File: src/rtl/signed_seq_divider_if.sv
// Start/busy/done handshake and operand/result bundle for the signed sequential divider.
interface signed_seq_divider_if #(parameter int N = 4);
    logic              start;
    logic [2*N-1:0]    dividend;
    logic [N-1:0]      divisor;
    logic              busy;
    logic              done;
    logic [2*N-1:0]    quotient;
    logic [N-1:0]      remainder;
    logic              div_by_zero;
    logic              overflow;

    modport master (
        output start, dividend, divisor,
        input  busy, done, quotient, remainder, div_by_zero, overflow
    );

    modport slave (
        input  start, dividend, divisor,
        output busy, done, quotient, remainder, div_by_zero, overflow
    );
endinterface

File: src/rtl/signed_seq_divider.sv
// Signed restoring divider: 2N-bit dividend / N-bit divisor over 2N iteration cycles,
// magnitudes divided unsigned and signs applied in a final fix-up cycle.
module signed_seq_divider #(
    parameter int N = 4
) (
    input logic                 clk,
    input logic                 rst_n,
    signed_seq_divider_if.slave io_bus
);
    localparam int QW = 2 * N;
    localparam int CW = $clog2(QW + 1);

    localparam logic [1:0] S_IDLE = 2'd0;
    localparam logic [1:0] S_RUN  = 2'd1;
    localparam logic [1:0] S_FIX  = 2'd2;

    logic [1:0]    r_state;
    logic [QW-1:0] r_quo;
    logic [N-1:0]  r_rem;
    logic [N-1:0]  r_absDivisor;
    logic [CW-1:0] r_count;
    logic          r_signQ;
    logic          r_signR;
    logic          r_divZero;
    logic          r_ovf;
    logic [QW-1:0] r_quotient;
    logic [N-1:0]  r_remainder;
    logic          r_done;
    logic          r_divZeroOut;
    logic          r_ovfOut;

    logic [QW-1:0] w_absDividend;
    logic [N-1:0]  w_absDivisor;
    logic          w_isOvf;
    logic          w_isZero;
    logic [N:0]    w_shiftR;
    logic [N:0]    w_trial;
    logic [QW-1:0] w_negQ;
    logic [N-1:0]  w_negR;

    // The most negative values negate onto themselves, which reads correctly as an unsigned magnitude.
    assign w_absDividend = io_bus.dividend[QW-1] ? ({QW{1'b0}} - io_bus.dividend) : io_bus.dividend;
    assign w_absDivisor  = io_bus.divisor[N-1]   ? ({N{1'b0}} - io_bus.divisor)   : io_bus.divisor;
    assign w_isOvf       = (io_bus.dividend == {1'b1, {(QW-1){1'b0}}}) && (io_bus.divisor == {N{1'b1}});
    assign w_isZero      = (io_bus.divisor == {N{1'b0}});

    // The partial remainder stays below |divisor|, so the N+1 bit trial never wraps and bit N is its sign.
    assign w_shiftR = {r_rem, r_quo[QW-1]};
    assign w_trial  = w_shiftR - {1'b0, r_absDivisor};
    assign w_negQ   = {QW{1'b0}} - r_quo;
    assign w_negR   = {N{1'b0}} - r_rem;

    always_ff @(posedge clk or negedge rst_n) begin
        if (!rst_n) begin
            r_state      <= S_IDLE;
            r_quo        <= '0;
            r_rem        <= '0;
            r_absDivisor <= '0;
            r_count      <= '0;
            r_signQ      <= 1'b0;
            r_signR      <= 1'b0;
            r_divZero    <= 1'b0;
            r_ovf        <= 1'b0;
            r_quotient   <= '0;
            r_remainder  <= '0;
            r_done       <= 1'b0;
            r_divZeroOut <= 1'b0;
            r_ovfOut     <= 1'b0;
        end else begin
            r_done <= 1'b0;
            case (r_state)
                S_IDLE: begin
                    if (io_bus.start) begin
                        r_quo        <= w_absDividend;
                        r_absDivisor <= w_absDivisor;
                        r_signQ      <= io_bus.dividend[QW-1] ^ io_bus.divisor[N-1];
                        r_signR      <= io_bus.dividend[QW-1];
                        r_rem        <= '0;
                        r_count      <= '0;
                        r_divZero    <= w_isZero;
                        r_ovf        <= w_isOvf;
                        r_state      <= w_isZero ? S_FIX : S_RUN;
                    end
                end
                S_RUN: begin
                    if (!w_trial[N]) begin
                        r_rem <= w_trial[N-1:0];
                        r_quo <= {r_quo[QW-2:0], 1'b1};
                    end else begin
                        r_rem <= w_shiftR[N-1:0];
                        r_quo <= {r_quo[QW-2:0], 1'b0};
                    end
                    r_count <= r_count + CW'(1);
                    if (r_count == CW'(QW - 1)) begin
                        r_state <= S_FIX;
                    end
                end
                S_FIX: begin
                    r_done       <= 1'b1;
                    r_divZeroOut <= r_divZero;
                    r_ovfOut     <= r_ovf && !r_divZero;
                    if (r_divZero) begin
                        r_quotient  <= '0;
                        r_remainder <= '0;
                    end else if (r_ovf) begin
                        r_quotient  <= {1'b1, {(QW-1){1'b0}}};
                        r_remainder <= '0;
                    end else begin
                        r_quotient  <= r_signQ ? w_negQ : r_quo;
                        r_remainder <= r_signR ? w_negR : r_rem;
                    end
                    r_state <= S_IDLE;
                end
                default: begin
                    r_state <= S_IDLE;
                end
            endcase
        end
    end

    assign io_bus.busy        = (r_state != S_IDLE);
    assign io_bus.done        = r_done;
    assign io_bus.quotient    = r_quotient;
    assign io_bus.remainder   = r_remainder;
    assign io_bus.div_by_zero = r_divZeroOut;
    assign io_bus.overflow    = r_ovfOut;
endmodule

File: src/flat_wrapper.sv
// flat-port wrapper written by rule: the top's interface ports become plain ports
module signed_seq_divider_flat 
#(
    parameter int N = 4
)
  (clk, rst_n, io_bus_start, io_bus_dividend, io_bus_divisor, io_bus_busy, io_bus_done, io_bus_quotient, io_bus_remainder, io_bus_div_by_zero, io_bus_overflow);
  signed_seq_divider_if #(.N(N)) io_bus_i ();
  input logic clk;
  input logic rst_n;
  input wire logic [$bits(io_bus_i.start)-1:0] io_bus_start;
  input wire logic [$bits(io_bus_i.dividend)-1:0] io_bus_dividend;
  input wire logic [$bits(io_bus_i.divisor)-1:0] io_bus_divisor;
  output wire logic [$bits(io_bus_i.busy)-1:0] io_bus_busy;
  output wire logic [$bits(io_bus_i.done)-1:0] io_bus_done;
  output wire logic [$bits(io_bus_i.quotient)-1:0] io_bus_quotient;
  output wire logic [$bits(io_bus_i.remainder)-1:0] io_bus_remainder;
  output wire logic [$bits(io_bus_i.div_by_zero)-1:0] io_bus_div_by_zero;
  output wire logic [$bits(io_bus_i.overflow)-1:0] io_bus_overflow;
  assign io_bus_i.start = io_bus_start;
  assign io_bus_i.dividend = io_bus_dividend;
  assign io_bus_i.divisor = io_bus_divisor;
  assign io_bus_busy = io_bus_i.busy;
  assign io_bus_done = io_bus_i.done;
  assign io_bus_quotient = io_bus_i.quotient;
  assign io_bus_remainder = io_bus_i.remainder;
  assign io_bus_div_by_zero = io_bus_i.div_by_zero;
  assign io_bus_overflow = io_bus_i.overflow;
  signed_seq_divider #(.N(N)) u_core (.clk(clk), .rst_n(rst_n), .io_bus(io_bus_i));
endmodule
File: config.mk
export PLATFORM = asap7
export DESIGN_NAME = signed_seq_divider_flat
export DESIGN_NICKNAME = d
export VERILOG_FILES = /design/src/rtl/signed_seq_divider_if.sv /design/src/rtl/signed_seq_divider.sv /design/src/flat_wrapper.sv
export SDC_FILE = /design/constraint.sdc
export NUM_CORES = 1
export LEC_CHECK = 0
export BUFFER_PORTS_ARGS = -buffer_cell BUFx2_ASAP7_75t_R
export CORE_UTILIZATION = 36
export CORNER = TC
export DETAILED_ROUTE_END_ITERATION = 12
export PLACE_DENSITY = 0.66
export SLEW_MARGIN = 20
export SYNTH_ARGS = -nofsm -noshare
export SYNTH_HDL_FRONTEND = slang
export SYNTH_SLANG_ARGS = --single-unit
File: constraint.sdc
# times in ps, capacitances in fF
create_clock -name clk -period 480 [get_ports clk]
set_clock_uncertainty 15 [all_clocks]
set_input_delay 24 -clock clk [delete_from_list [all_inputs] [get_ports clk]]
set_output_delay 24 -clock clk [all_outputs]
set_load 0.5 [all_outputs]
==> impl_metrics.env, run 1 <==
export IMPL_status="finished with violations"
export IMPL_failed_checks="hold timing"
export IMPL_synth_yosys_seq_area_share_pct=43.6
export IMPL_arrival_ps=369
export IMPL_cp_top_family="flip-flops"
export IMPL_critPathKind="reg2reg"
export IMPL_min_period_ps=340
export IMPL_holdWs_ps=-3.74
export IMPL_vias=2418
export IMPL_cpPeakStageDelay_ps=95
export IMPL_crit_required_ps=509
export IMPL_critPathCaptureType="flip-flop"
export IMPL_final_area_um2=42.7
export IMPL_crit_chain="INVx4 > OA21x2 > NAND2x2 > OR5x1 > BUFx2 > OAI21x1 > BUFx2"
export IMPL_cts_sinks=41
export IMPL_rsz0062_at_grt="false"
export IMPL_cts_tree="done"
export IMPL_place_congestion=0.531
export IMPL_placed_area_um2=40.7
export IMPL_die_width_um=11.9
export IMPL_fin_setup_tns_ps=0
export IMPL_crit_path_top_delay_cell="DFFASRHQNx1"
export IMPL_drive_gt1_share_pct=33.4
export IMPL_final_core_util_pct=44.5
export IMPL_drcViolationCount=0
export IMPL_critPathLaunchType="flip-flop"
export IMPL_grt_usage_pct=5.50
export IMPL_max_freq_mhz=2940
export IMPL_synth_top_area_share_pct=43.6
export IMPL_die_y_um=11.9
export IMPL_synth_area_top_cells="DFFASRHQNx1 44%, XNOR2x2 6.8%, OAI22x1 5.3%, AO21x1 4.4%, OA21x2 4.0%"
export IMPL_final_nets=339
export IMPL_yosysUniqueCellTypes=33
export IMPL_cap_violations=0
export IMPL_grt_remaining_overflow=0
export IMPL_worstMarginPinSlew_ps=182
export IMPL_port_buffers=30
export IMPL_hpwl_um=460
export IMPL_synthCells=238
export IMPL_synth_top_flop_cell="DFFASRHQNx1"
export IMPL_yosys_top_cells_count="41 x DFFASRHQNx1, 29 x INVx1, 18 x AO21x1, 15 x XNOR2x2, 14 x OA21x2"
export IMPL_clk_pin_slew_ps=38
export IMPL_syn_area_per_cell_um2=0.150
export IMPL_fin_crit_sh_pct=70.8
export IMPL_critPathMaxFanout=16
export IMPL_grt_start_max_net_pins=42
export IMPL_power_density_mw_per_mm2=13100
export IMPL_htree_levels=2
export IMPL_root_buffer="BUFx2"
export IMPL_worstSkewPairLatency_ps=55
export IMPL_yosysTopAreaCell="DFFASRHQNx1"
export IMPL_cp_common_cell="BUFx2"
export IMPL_pwr_share_clk_pct=9.5
export IMPL_slew_headroom_pct=43.0
export IMPL_comb_power_share_pct=53.7
export IMPL_wl_m2_um=236
export IMPL_cts_buffers=5
export IMPL_pwr_share_seq_pct=36.8
export IMPL_first_pass_iters=2
export IMPL_m3_length_um=292
export IMPL_hold_viol_final=5
export IMPL_r2r_end="u_core.r_absDivisor[3]"
export IMPL_grt_pass1_vias=2258
export IMPL_ant_nets=0
export IMPL_dieArea_um2=143
export IMPL_viasPerCell=6.12
export IMPL_p_switching_mw=0.237
export IMPL_peakVddDrop_uv=3370
export IMPL_yosysMostFrequentCell="DFFASRHQNx1"
export IMPL_grt_pass1_wl_um=1020
export IMPL_synthArstFlopShare_pct=100
export IMPL_ys_ff_latch=41
export IMPL_swShare_pct=42.3
export IMPL_area_delta_synth_final_pct=19.9
export IMPL_top_layer="M5"
export IMPL_crit_buf_inv=3
export IMPL_start_util_pct=37.1
export IMPL_n_antenna_cell=0
export IMPL_synth_area_um2=35.6
export IMPL_p_int_mw=0.323
export IMPL_final_setup_viol_count=0
export IMPL_rows=36
export IMPL_drv_slew=0
export IMPL_fillers=501
export IMPL_worstReg2RegStart="u_core.r_state[0]"
export IMPL_drt_iter0_markers=82
export IMPL_p_leak_nw=26.5
export IMPL_wl_m4_um=51
export IMPL_core_area_um2=96.1
export IMPL_cts_setup_buffers=0
export IMPL_clockBufferDepth=2
export IMPL_synth_warnings=1
export IMPL_post_drt_wl_per_cell_um=1.52
export IMPL_postRouteWirelength_um=600
export IMPL_total_power_mw=0.560
export IMPL_ff2ff_setup_slack_ps=140
export IMPL_hp_class="in2async"
export IMPL_reg2reg_depth=7
export IMPL_ios=31
per-layer routing:
metal  vias to the layer above  track usage (%)
M1                         946                -
M2                        1350             12.6
M3                         106             10.8
M4                          16             1.50
M5                           0             2.05
M6                           0                0
M7                           -                0
layout make-up:
type / count / area (µm²) / share of cell area (%)
Tie cell: 41 / 1.79 / 4.20
Clock inverter: 1 / 0.0729 / 0.171
Timing Repair Buffer: 48 / 3.50 / 8.19
Clock buffer: 7 / 0.612 / 1.43
Inverter: 33 / 1.53 / 3.58
Multi-Input combinational cell: 152 / 17.6 / 41.1
Tap cell: 72 / 2.10 / 4.91
Sequential cell: 41 / 15.5 / 36.4
worst reg2reg max path: cells and delay by family, from the launching register on:
kind	cells	stage delay [ps]
AO/OA/AOI/OAI	2	62
buffers and inverters	3	81
flip-flops	1	95
AND/OR/NAND/NOR	2	75
how the worst max path moves through the flow:
stage               depth (start not counted)  slack, ps               from                endpoint
floorplan                                  10        146    u_core.r_quo[7]         u_core.r_rem[3]
global placement                            9        156    u_core.r_quo[7]         u_core.r_rem[3]
detailed placement                          9        151    u_core.r_quo[7]         u_core.r_rem[3]
CTS                                         9        142    u_core.r_quo[7]         u_core.r_rem[3]
global route                                9        129    u_core.r_quo[7]         u_core.r_rem[3]
finish                                      7        140  u_core.r_state[0]  u_core.r_absDivisor[3]
cells in the final DEF (no fill, tap or decap), drive strengths merged, types with 4 or more instances in the layout:
cell type	instances
OAI21	12
AOI21	8
OR4	4
INV	34
AND4	4
AND2	8
BUF	55
NAND2	7
TIEHI	41
OR2	5
AO21	18
AO221	6
NOR2	6
AO32	4
XNOR2	16
AND3	6
OAI22	13
OR3	8
DFFASRHQN	41
OA21	14
power by group through the flow:
stage	clock, mW	combinational, mW	sequential [mW]
2_1_floorplan	0	0.278	0.197
3_3_place_gp	0	0.297	0.209
3_5_place_dp	0	0.299	0.211
4_1_cts	0.0535	0.302	0.207
5_1_grt	0.0557	0.317	0.211
6_report	0.0531	0.301	0.206
state kept, by name (all words and copies together), names as in the netlist:
signal / cells
u_core.io_bus.quotient: 8
u_core.r_quo: 8
u_core.io_bus.remainder: 4
u_core.r_absDivisor: 4
u_core.r_count: 4
u_core.r_rem: 4
u_core.r_state: 2
u_core.io_bus.div_by_zero: 1
u_core.io_bus.done: 1
u_core.io_bus.overflow: 1
u_core.r_divZero: 1
u_core.r_ovf: 1
u_core.r_signQ: 1
u_core.r_signR: 1
logic make-up (layout without fill, tap and decap cells):
group	after synthesis	in the layout	share of synthesized area, %
compound gates	79	79	25.8
flops	41	41	43.6
xor+xnor	19	19	8.60
buf+inv	44	89	6.92
fa+ha+maj	3	3	1.51
other cells	1	41	0.123
simple gates	51	51	13.4
metrics by stage:
stage,cells,setup WS [ps]
finish,395,140
global route,395,129
CTS,394,142
detailed placement,369,151
global placement,369,156
floorplan,278,146
what timing repair did:
action,CTS,global route
hold buffers,17,1
gates resized for setup,0,0
endpoints found under the hold margin,52,1
Note: power is estimated with default switching activity, not from simulation.
==> inputs of run 2 (changes only) <==
==> constraint.sdc (replaced) <==
# times in ps, capacitances in fF
create_clock -name clk -period 340 [get_ports clk]
set_clock_uncertainty 15 [all_clocks]
set_input_delay 17 -clock clk [delete_from_list [all_inputs] [get_ports clk]]
set_output_delay 17 -clock clk [all_outputs]
set_load 0.5 [all_outputs]
==> run 2 against run 1 <==
The flow now finishes without violations. Sequential share of layout area down 0.74 points. Global-route usage up 0.19 points. Critical endpoint unchanged. Critical path depth unchanged. Wire length up 1.8%. Setup slack worse by 120 ps. Final area up 2.1%. Total power up 44%. Sequential power up 38%. Count of clock-buffer cells in the layout down 1.
==> impl_metrics.env, run 2 (synthesis results as in run 1) <==
export IMPL_fin_crit_sh_pct=95.4
export IMPL_ff2ff_setup_slack_ps=16
export IMPL_drcViolationCount=0
export IMPL_critPathCaptureType="flip-flop"
export IMPL_max_freq_mhz=3080
export IMPL_clockBufferDepth=2
export IMPL_fin_setup_tns_ps=0
export IMPL_postRouteWirelength_um=611
export IMPL_arrival_ps=353
export IMPL_fillers=491
export IMPL_grt_remaining_overflow=0
export IMPL_startpoint="u_core.r_state[0]"
export IMPL_hp_class="in2async"
export IMPL_layout_commonest_cell="BUFx2"
export IMPL_p_leak_nw=27.6
export IMPL_die_y_um=11.9
export IMPL_peakVddDrop_uv=4280
export IMPL_critPathLaunchType="flip-flop"
export IMPL_crit_path_top_delay_cell="DFFASRHQNx1"
export IMPL_dieArea_um2=143
export IMPL_min_period_ps=324
export IMPL_start_util_pct=37.1
export IMPL_fin_ws_ps=15.8
export IMPL_area_delta_synth_final_pct=22.4
export IMPL_ctsHoldBuffers=24
export IMPL_crit_chain="INVx4 > NAND2x2 > NAND2x2 > OR5x1 > BUFx2 > OAI21x1 > BUFx2"
export IMPL_worstReg2RegStart="u_core.r_state[0]"
export IMPL_drt_iter0_markers=70
export IMPL_final_nets=350
export IMPL_rsz0062_at_grt="false"
export IMPL_grt_pass1_wl_um=1060
export IMPL_critPathKind="reg2reg"
export IMPL_crit_required_ps=369
export IMPL_grt_usage_pct=5.70
export IMPL_cts_resized=0
export IMPL_grt_start_max_net_pins=42
export IMPL_multi_input_area_um2=17.6
export IMPL_reg2reg_depth=7
export IMPL_n_antenna_cell=0
export IMPL_clk_pin_slew_ps=39
export IMPL_worstSkewPairLatency_ps=55
export IMPL_cap_violations=0
export IMPL_cp_top_family="simple AND/OR/NAND/NOR gates"
export IMPL_die_width_um=11.9
export IMPL_viasPerCell=5.97
export IMPL_crit_buf_inv=3
export IMPL_place_congestion=0.512
export IMPL_ios=31
export IMPL_port_buffers=30
export IMPL_ant_nets=0
export IMPL_cts_tree="done"
export IMPL_hold_viol_final=0
export IMPL_pre_cts_slack_ps=25.2
export IMPL_cts_buffers=5
export IMPL_drv_slew=0
export IMPL_root_buffer="BUFx2"
export IMPL_vias=2425
export IMPL_critPathMaxFanout=16
export IMPL_r2r_end="u_core.r_absDivisor[3]"
export IMPL_rows=36
export IMPL_first_pass_iters=3
export IMPL_power_density_mw_per_mm2=18500
export IMPL_worstMarginPinSlew_ps=183
export IMPL_htree_levels=2
export IMPL_core_area_um2=96.1
export IMPL_hpwl_um=471
export IMPL_cpPeakStageDelay_ps=94
export IMPL_final_setup_viol_count=0
export IMPL_seqCellArea_um2=15.5
export IMPL_cts_sinks=41
export IMPL_drive_gt1_share_pct=35.6
export IMPL_final_cell_mix="59 x BUFx2, 41 x DFFASRHQNx1, 41 x TIEHIx1"
export IMPL_grt_pass1_vias=2345
export IMPL_post_drt_wl_per_cell_um=1.50
export IMPL_slew_headroom_pct=42.8
export IMPL_status="complete, no violations"
export IMPL_cts_setup_buffers=0
run 2: cell count changes in the layout (fill, tap and decap cells not counted):
cell	change
BUFx2	+5
BUFx3	+5
INVx4	+1
run 2: area by class of cell:
class	instances	share of cell area (%)
multi-input combinational	152	40.3
clock buffer	6	1.24
clock inverter	2	0.368
sequential	41	35.6
tie	41	4.11
inverter	33	3.51
tap	72	4.81
timing repair buffer	59	10.0
run 2: per-layer routing:
metal	GRT usage [%]	vias to the layer above	wire (µm)	part of all wire, %
M1	-	968	-	-
M2	12.9	1333	231	38
M3	11.4	109	306	50
M4	1.81	15	55	9.0
M5	1.85	0	18	2.9
M6	0	0	0	0
M7	0	-	0	0
run 2: how the worst max path moves through the flow:
stage / end / slack, ps / cells after the start
floorplan: u_core.r_rem[3] / 6 / 10
global placement: u_core.r_rem[3] / 29 / 9
detailed placement: u_core.r_rem[3] / 25 / 9
CTS: u_core.r_absDivisor[3] / 17 / 7
global route: u_core.r_absDivisor[3] / 5 / 7
finish: u_core.r_absDivisor[3] / 16 / 7
run 2: stage by stage:
stage               cells  power, mW  util (%)  instance area (µm²)  hold slack [ps]
floorplan             278      0.670         -                 37.4            -19.2
global placement      374      0.724      42.9                 41.2             36.7
detailed placement    374      0.731      42.9                 41.2             37.1
CTS                   406      0.809      45.4                 43.6             1.05
global route          406      0.840      45.4                 43.6            0.138
finish                406      0.805      45.4                 43.6             1.51
run 2: worst register-to-register path: cells and delay by family, from the launching register on:
| kind | cells | stage delay (ps) |
|---|---|---|
| compound gates | 1 | 7 |
| buf+inv | 3 | 77 |
| flops | 1 | 94 |
| simple gates | 3 | 120 |
run 2: power breakdown:
| part | leakage (nW) | internal (mW) | total [mW] | switching, mW |
|---|---|---|---|---|
| logic | 20.0 | 0.225 | 0.444 | 0.218 |
| clock network | 0.759 | 0.0275 | 0.0760 | 0.0484 |
| registers | 6.75 | 0.211 | 0.285 | 0.0734 |
| total | 27.6 | 0.464 | 0.805 | 0.340 |
==> inputs of run 3 (changes only) <==
--- a/config.mk
+++ b/config.mk
@@ -5,12 +5,13 @@
 export SDC_FILE = /design/constraint.sdc
 export NUM_CORES = 1
 export LEC_CHECK = 0
+export ABC_AREA = 1
 export BUFFER_PORTS_ARGS = -buffer_cell BUFx2_ASAP7_75t_R
 export CORE_UTILIZATION = 36
 export CORNER = TC
 export DETAILED_ROUTE_END_ITERATION = 12
 export PLACE_DENSITY = 0.66
-export SLEW_MARGIN = 20
+export SLEW_MARGIN = 0
 export SYNTH_ARGS = -nofsm -noshare
 export SYNTH_HDL_FRONTEND = slang
 export SYNTH_SLANG_ARGS = --single-unit
==> constraint.sdc (replaced) <==
# times in ps, capacitances in fF
create_clock -name clk -period 340 [get_ports clk]
set_clock_uncertainty 15 [all_clocks]
set_input_delay 102 -clock clk [delete_from_list [all_inputs] [get_ports clk]]
set_output_delay 102 -clock clk [all_outputs]
set_load 0.5 [all_outputs]
==> run 3 against run 2 <==
Worst hold slack better by 40 ps. Register-to-register slack better by 5 ps. Count of clock-buffer cells in the layout is 2 higher. Cell count is 4.4% higher. Clock power is 16% higher. Global-route usage hardly changed. Sequential share of layout area is 0.44 points lower. Core utilization is 1.6 points lower. Critical path depth is 3 higher. Sequential power is 2% lower. Largest cell class unchanged. Highest routed layer unchanged.
==> impl_metrics.env, run 3 <==
export IMPL_postRouteWirelength_um=658
export IMPL_synth_warnings=1
export IMPL_comb_power_share_pct=56.5
export IMPL_core_area_um2=101
export IMPL_hold_viol_final=0
export IMPL_clockBufferDepth=2
export IMPL_drcViolationCount=0
export IMPL_grt_usage_pct=5.73
export IMPL_critPathKind="reg2reg"
export IMPL_p_leak_nw=26.9
export IMPL_worstSkewPairLatency_ps=55
export IMPL_placed_area_um2=43.1
export IMPL_die_width_um=12.2
export IMPL_grt_start_max_net_pins=42
export IMPL_drt_iter0_markers=66
export IMPL_cap_violations=0
export IMPL_start_util_pct=36.9
export IMPL_yosysTopAreaCell="DFFASRHQNx1"
export IMPL_m3_length_um=322
export IMPL_wl_m4_um=42
export IMPL_hpwl_um=532
export IMPL_yosysUniqueCellTypes=30
export IMPL_n_antenna_cell=0
export IMPL_area_delta_synth_final_pct=18.5
export IMPL_crit_required_ps=363
export IMPL_grt_remaining_overflow=0
export IMPL_grt_pass1_vias=2393
export IMPL_place_congestion=0.503
export IMPL_vias=2504
export IMPL_peakVddDrop_uv=4290
export IMPL_ant_nets=0
export IMPL_final_cell_mix="41 x INVx1, 41 x DFFASRHQNx1, 41 x TIEHIx1"
export IMPL_ctsHoldBuffers=0
export IMPL_dieArea_um2=148
export IMPL_final_nets=366
export IMPL_slew_headroom_pct=41.6
export IMPL_synth_yosys_seq_area_share_pct=41.7
export IMPL_fin_setup_tns_ps=0
export IMPL_yosys_top_cells_count="41 x DFFASRHQNx1, 41 x INVx1, 24 x OAI21x1, 22 x AO21x1, 22 x NAND2x1"
export IMPL_synth_area_top_cells="DFFASRHQNx1 42%, OAI21x1 7.5%, AO21x1 5.2%, NAND2x1 5.2%, NOR2x1 4.9%"
export IMPL_p_switching_mw=0.373
export IMPL_pwr_share_seq_pct=33.1
export IMPL_power_density_mw_per_mm2=19200
export IMPL_cpPeakStageDelay_ps=67
export IMPL_final_area_um2=44.1
export IMPL_fin_crit_sh_pct=93.9
export IMPL_cts_tree="done"
export IMPL_critPathCaptureType="flip-flop"
export IMPL_ios=31
export IMPL_cts_buffers=5
export IMPL_first_pass_iters=2
export IMPL_arrival_ps=342
export IMPL_root_buffer="BUFx2"
export IMPL_syn_area_per_cell_um2=0.137
export IMPL_synthCells=272
export IMPL_drive_gt1_share_pct=26.0
export IMPL_critPathMaxFanout=4
export IMPL_critPathLaunchType="flip-flop"
export IMPL_final_setup_viol_count=0
export IMPL_swShare_pct=44.0
export IMPL_wl_m2_um=280
export IMPL_crit_chain="INVx1 > NAND2x1 > FAx1 > INVx4 > AO21x1 > AOI21x1 > NAND2x1 > NAND2x2 > NOR2x1 > OAI21x1"
export IMPL_min_period_ps=319
export IMPL_max_freq_mhz=3130
export IMPL_status="complete, no violations"
export IMPL_synth_top_flop_cell="DFFASRHQNx1"
export IMPL_post_drt_wl_per_cell_um=1.55
export IMPL_die_y_um=12.2
export IMPL_synth_area_um2=37.3
export IMPL_cts_sinks=41
export IMPL_cp_common_cell="NAND2x1"
export IMPL_pwr_share_clk_pct=10.4
export IMPL_crit_buf_inv=2
export IMPL_htree_levels=2
export IMPL_synthArstFlopShare_pct=100
export IMPL_rows=37
export IMPL_ys_ff_latch=41
export IMPL_grt_pass1_wl_um=1120
export IMPL_crit_path_top_delay_cell="DFFASRHQNx1"
export IMPL_cp_top_family="simple AND/OR/NAND/NOR gates"
export IMPL_clk_pin_slew_ps=36
export IMPL_drv_slew=0
export IMPL_viasPerCell=5.91
export IMPL_hp_class="reg2reg"
export IMPL_synth_top_area_share_pct=41.7
export IMPL_worstMarginPinSlew_ps=187
export IMPL_port_buffers=30
export IMPL_p_int_mw=0.474
export IMPL_rsz0062_at_grt="false"
==> run 3: worst paths after layout <==
kind                                                 from                   endpoint  slack, ps  cells past startpoint
worst max-delay path               u_core.r_absDivisor[0]            u_core.r_rem[3]         21                     10
worst min-delay path            u_core.io_bus.quotient[6]  u_core.io_bus.quotient[6]         41                      1
worst max register to register     u_core.r_absDivisor[0]            u_core.r_rem[3]         21                     10
worst min register to register  u_core.io_bus.quotient[6]  u_core.io_bus.quotient[6]         41                      1
max in group asynchronous                           rst_n            u_core.r_quo[4]        209                      1
min in group asynchronous                           rst_n     u_core.r_absDivisor[3]         61                      1
==> run 3: area by class of cell <==
cell class,count,area [µm²]
tie cells,41,1.79
repair buffers,38,2.89
fillers,532,56.7
well taps,74,2.16
inverters,50,2.39
clock buffers,8,0.846
multi-input cells,172,18.5
flip-flops and latches,41,15.5
==> run 3: repair_timing <==
| item | CTS | global route |
|---|---|---|
| gates resized for setup | 0 | 0 |
| setup endpoints to repair | 0 | 1 |
| endpoints found under the hold margin | 0 | 0 |
| setup buffers | 0 | 2 |
==> run 3: cell families after synthesis <==
kind of cell    after synthesis  synth area share, %
fa+ha+maj                     2                 1.10
xor+xnor                      9                 3.87
buf+inv                      58                 8.45
simple gates                 76                 19.3
flops                        41                 41.7
other cells                   1                0.117
compound gates               85                 25.5
==> run 3: through the flow <==
step                util (%)  hold slack (ps)  instances  total power, mW  worst slack (ps)
finish                  43.8             41.2        424            0.847              20.8
global route            43.8             44.6        424            0.886              5.76
CTS                     43.6             42.0        422            0.847              3.18
detailed placement      42.8             44.0        414            0.762              21.1
global placement        42.8             43.3        414            0.755              25.3
floorplan                  -             40.8        312            0.689              21.6
==> run 3: per-layer routing <==
layer	vias to the layer above	track usage, %	share of wire [%]
M4	15	2.06	6.4
M7	-	0	0
M1	998	-	-
M2	1413	13.4	43
M5	0	1.11	1.8
M6	0	0	0
M3	78	11.5	49
==> run 3: power groups by stage <==
stage               sequential, mW  clock (mW)  combinational (mW)
global route                 0.285      0.0940               0.506
global placement             0.288           0               0.467
detailed placement           0.289           0               0.473
finish                       0.280      0.0879               0.478
floorplan                    0.269           0               0.420
CTS                          0.284      0.0892               0.473
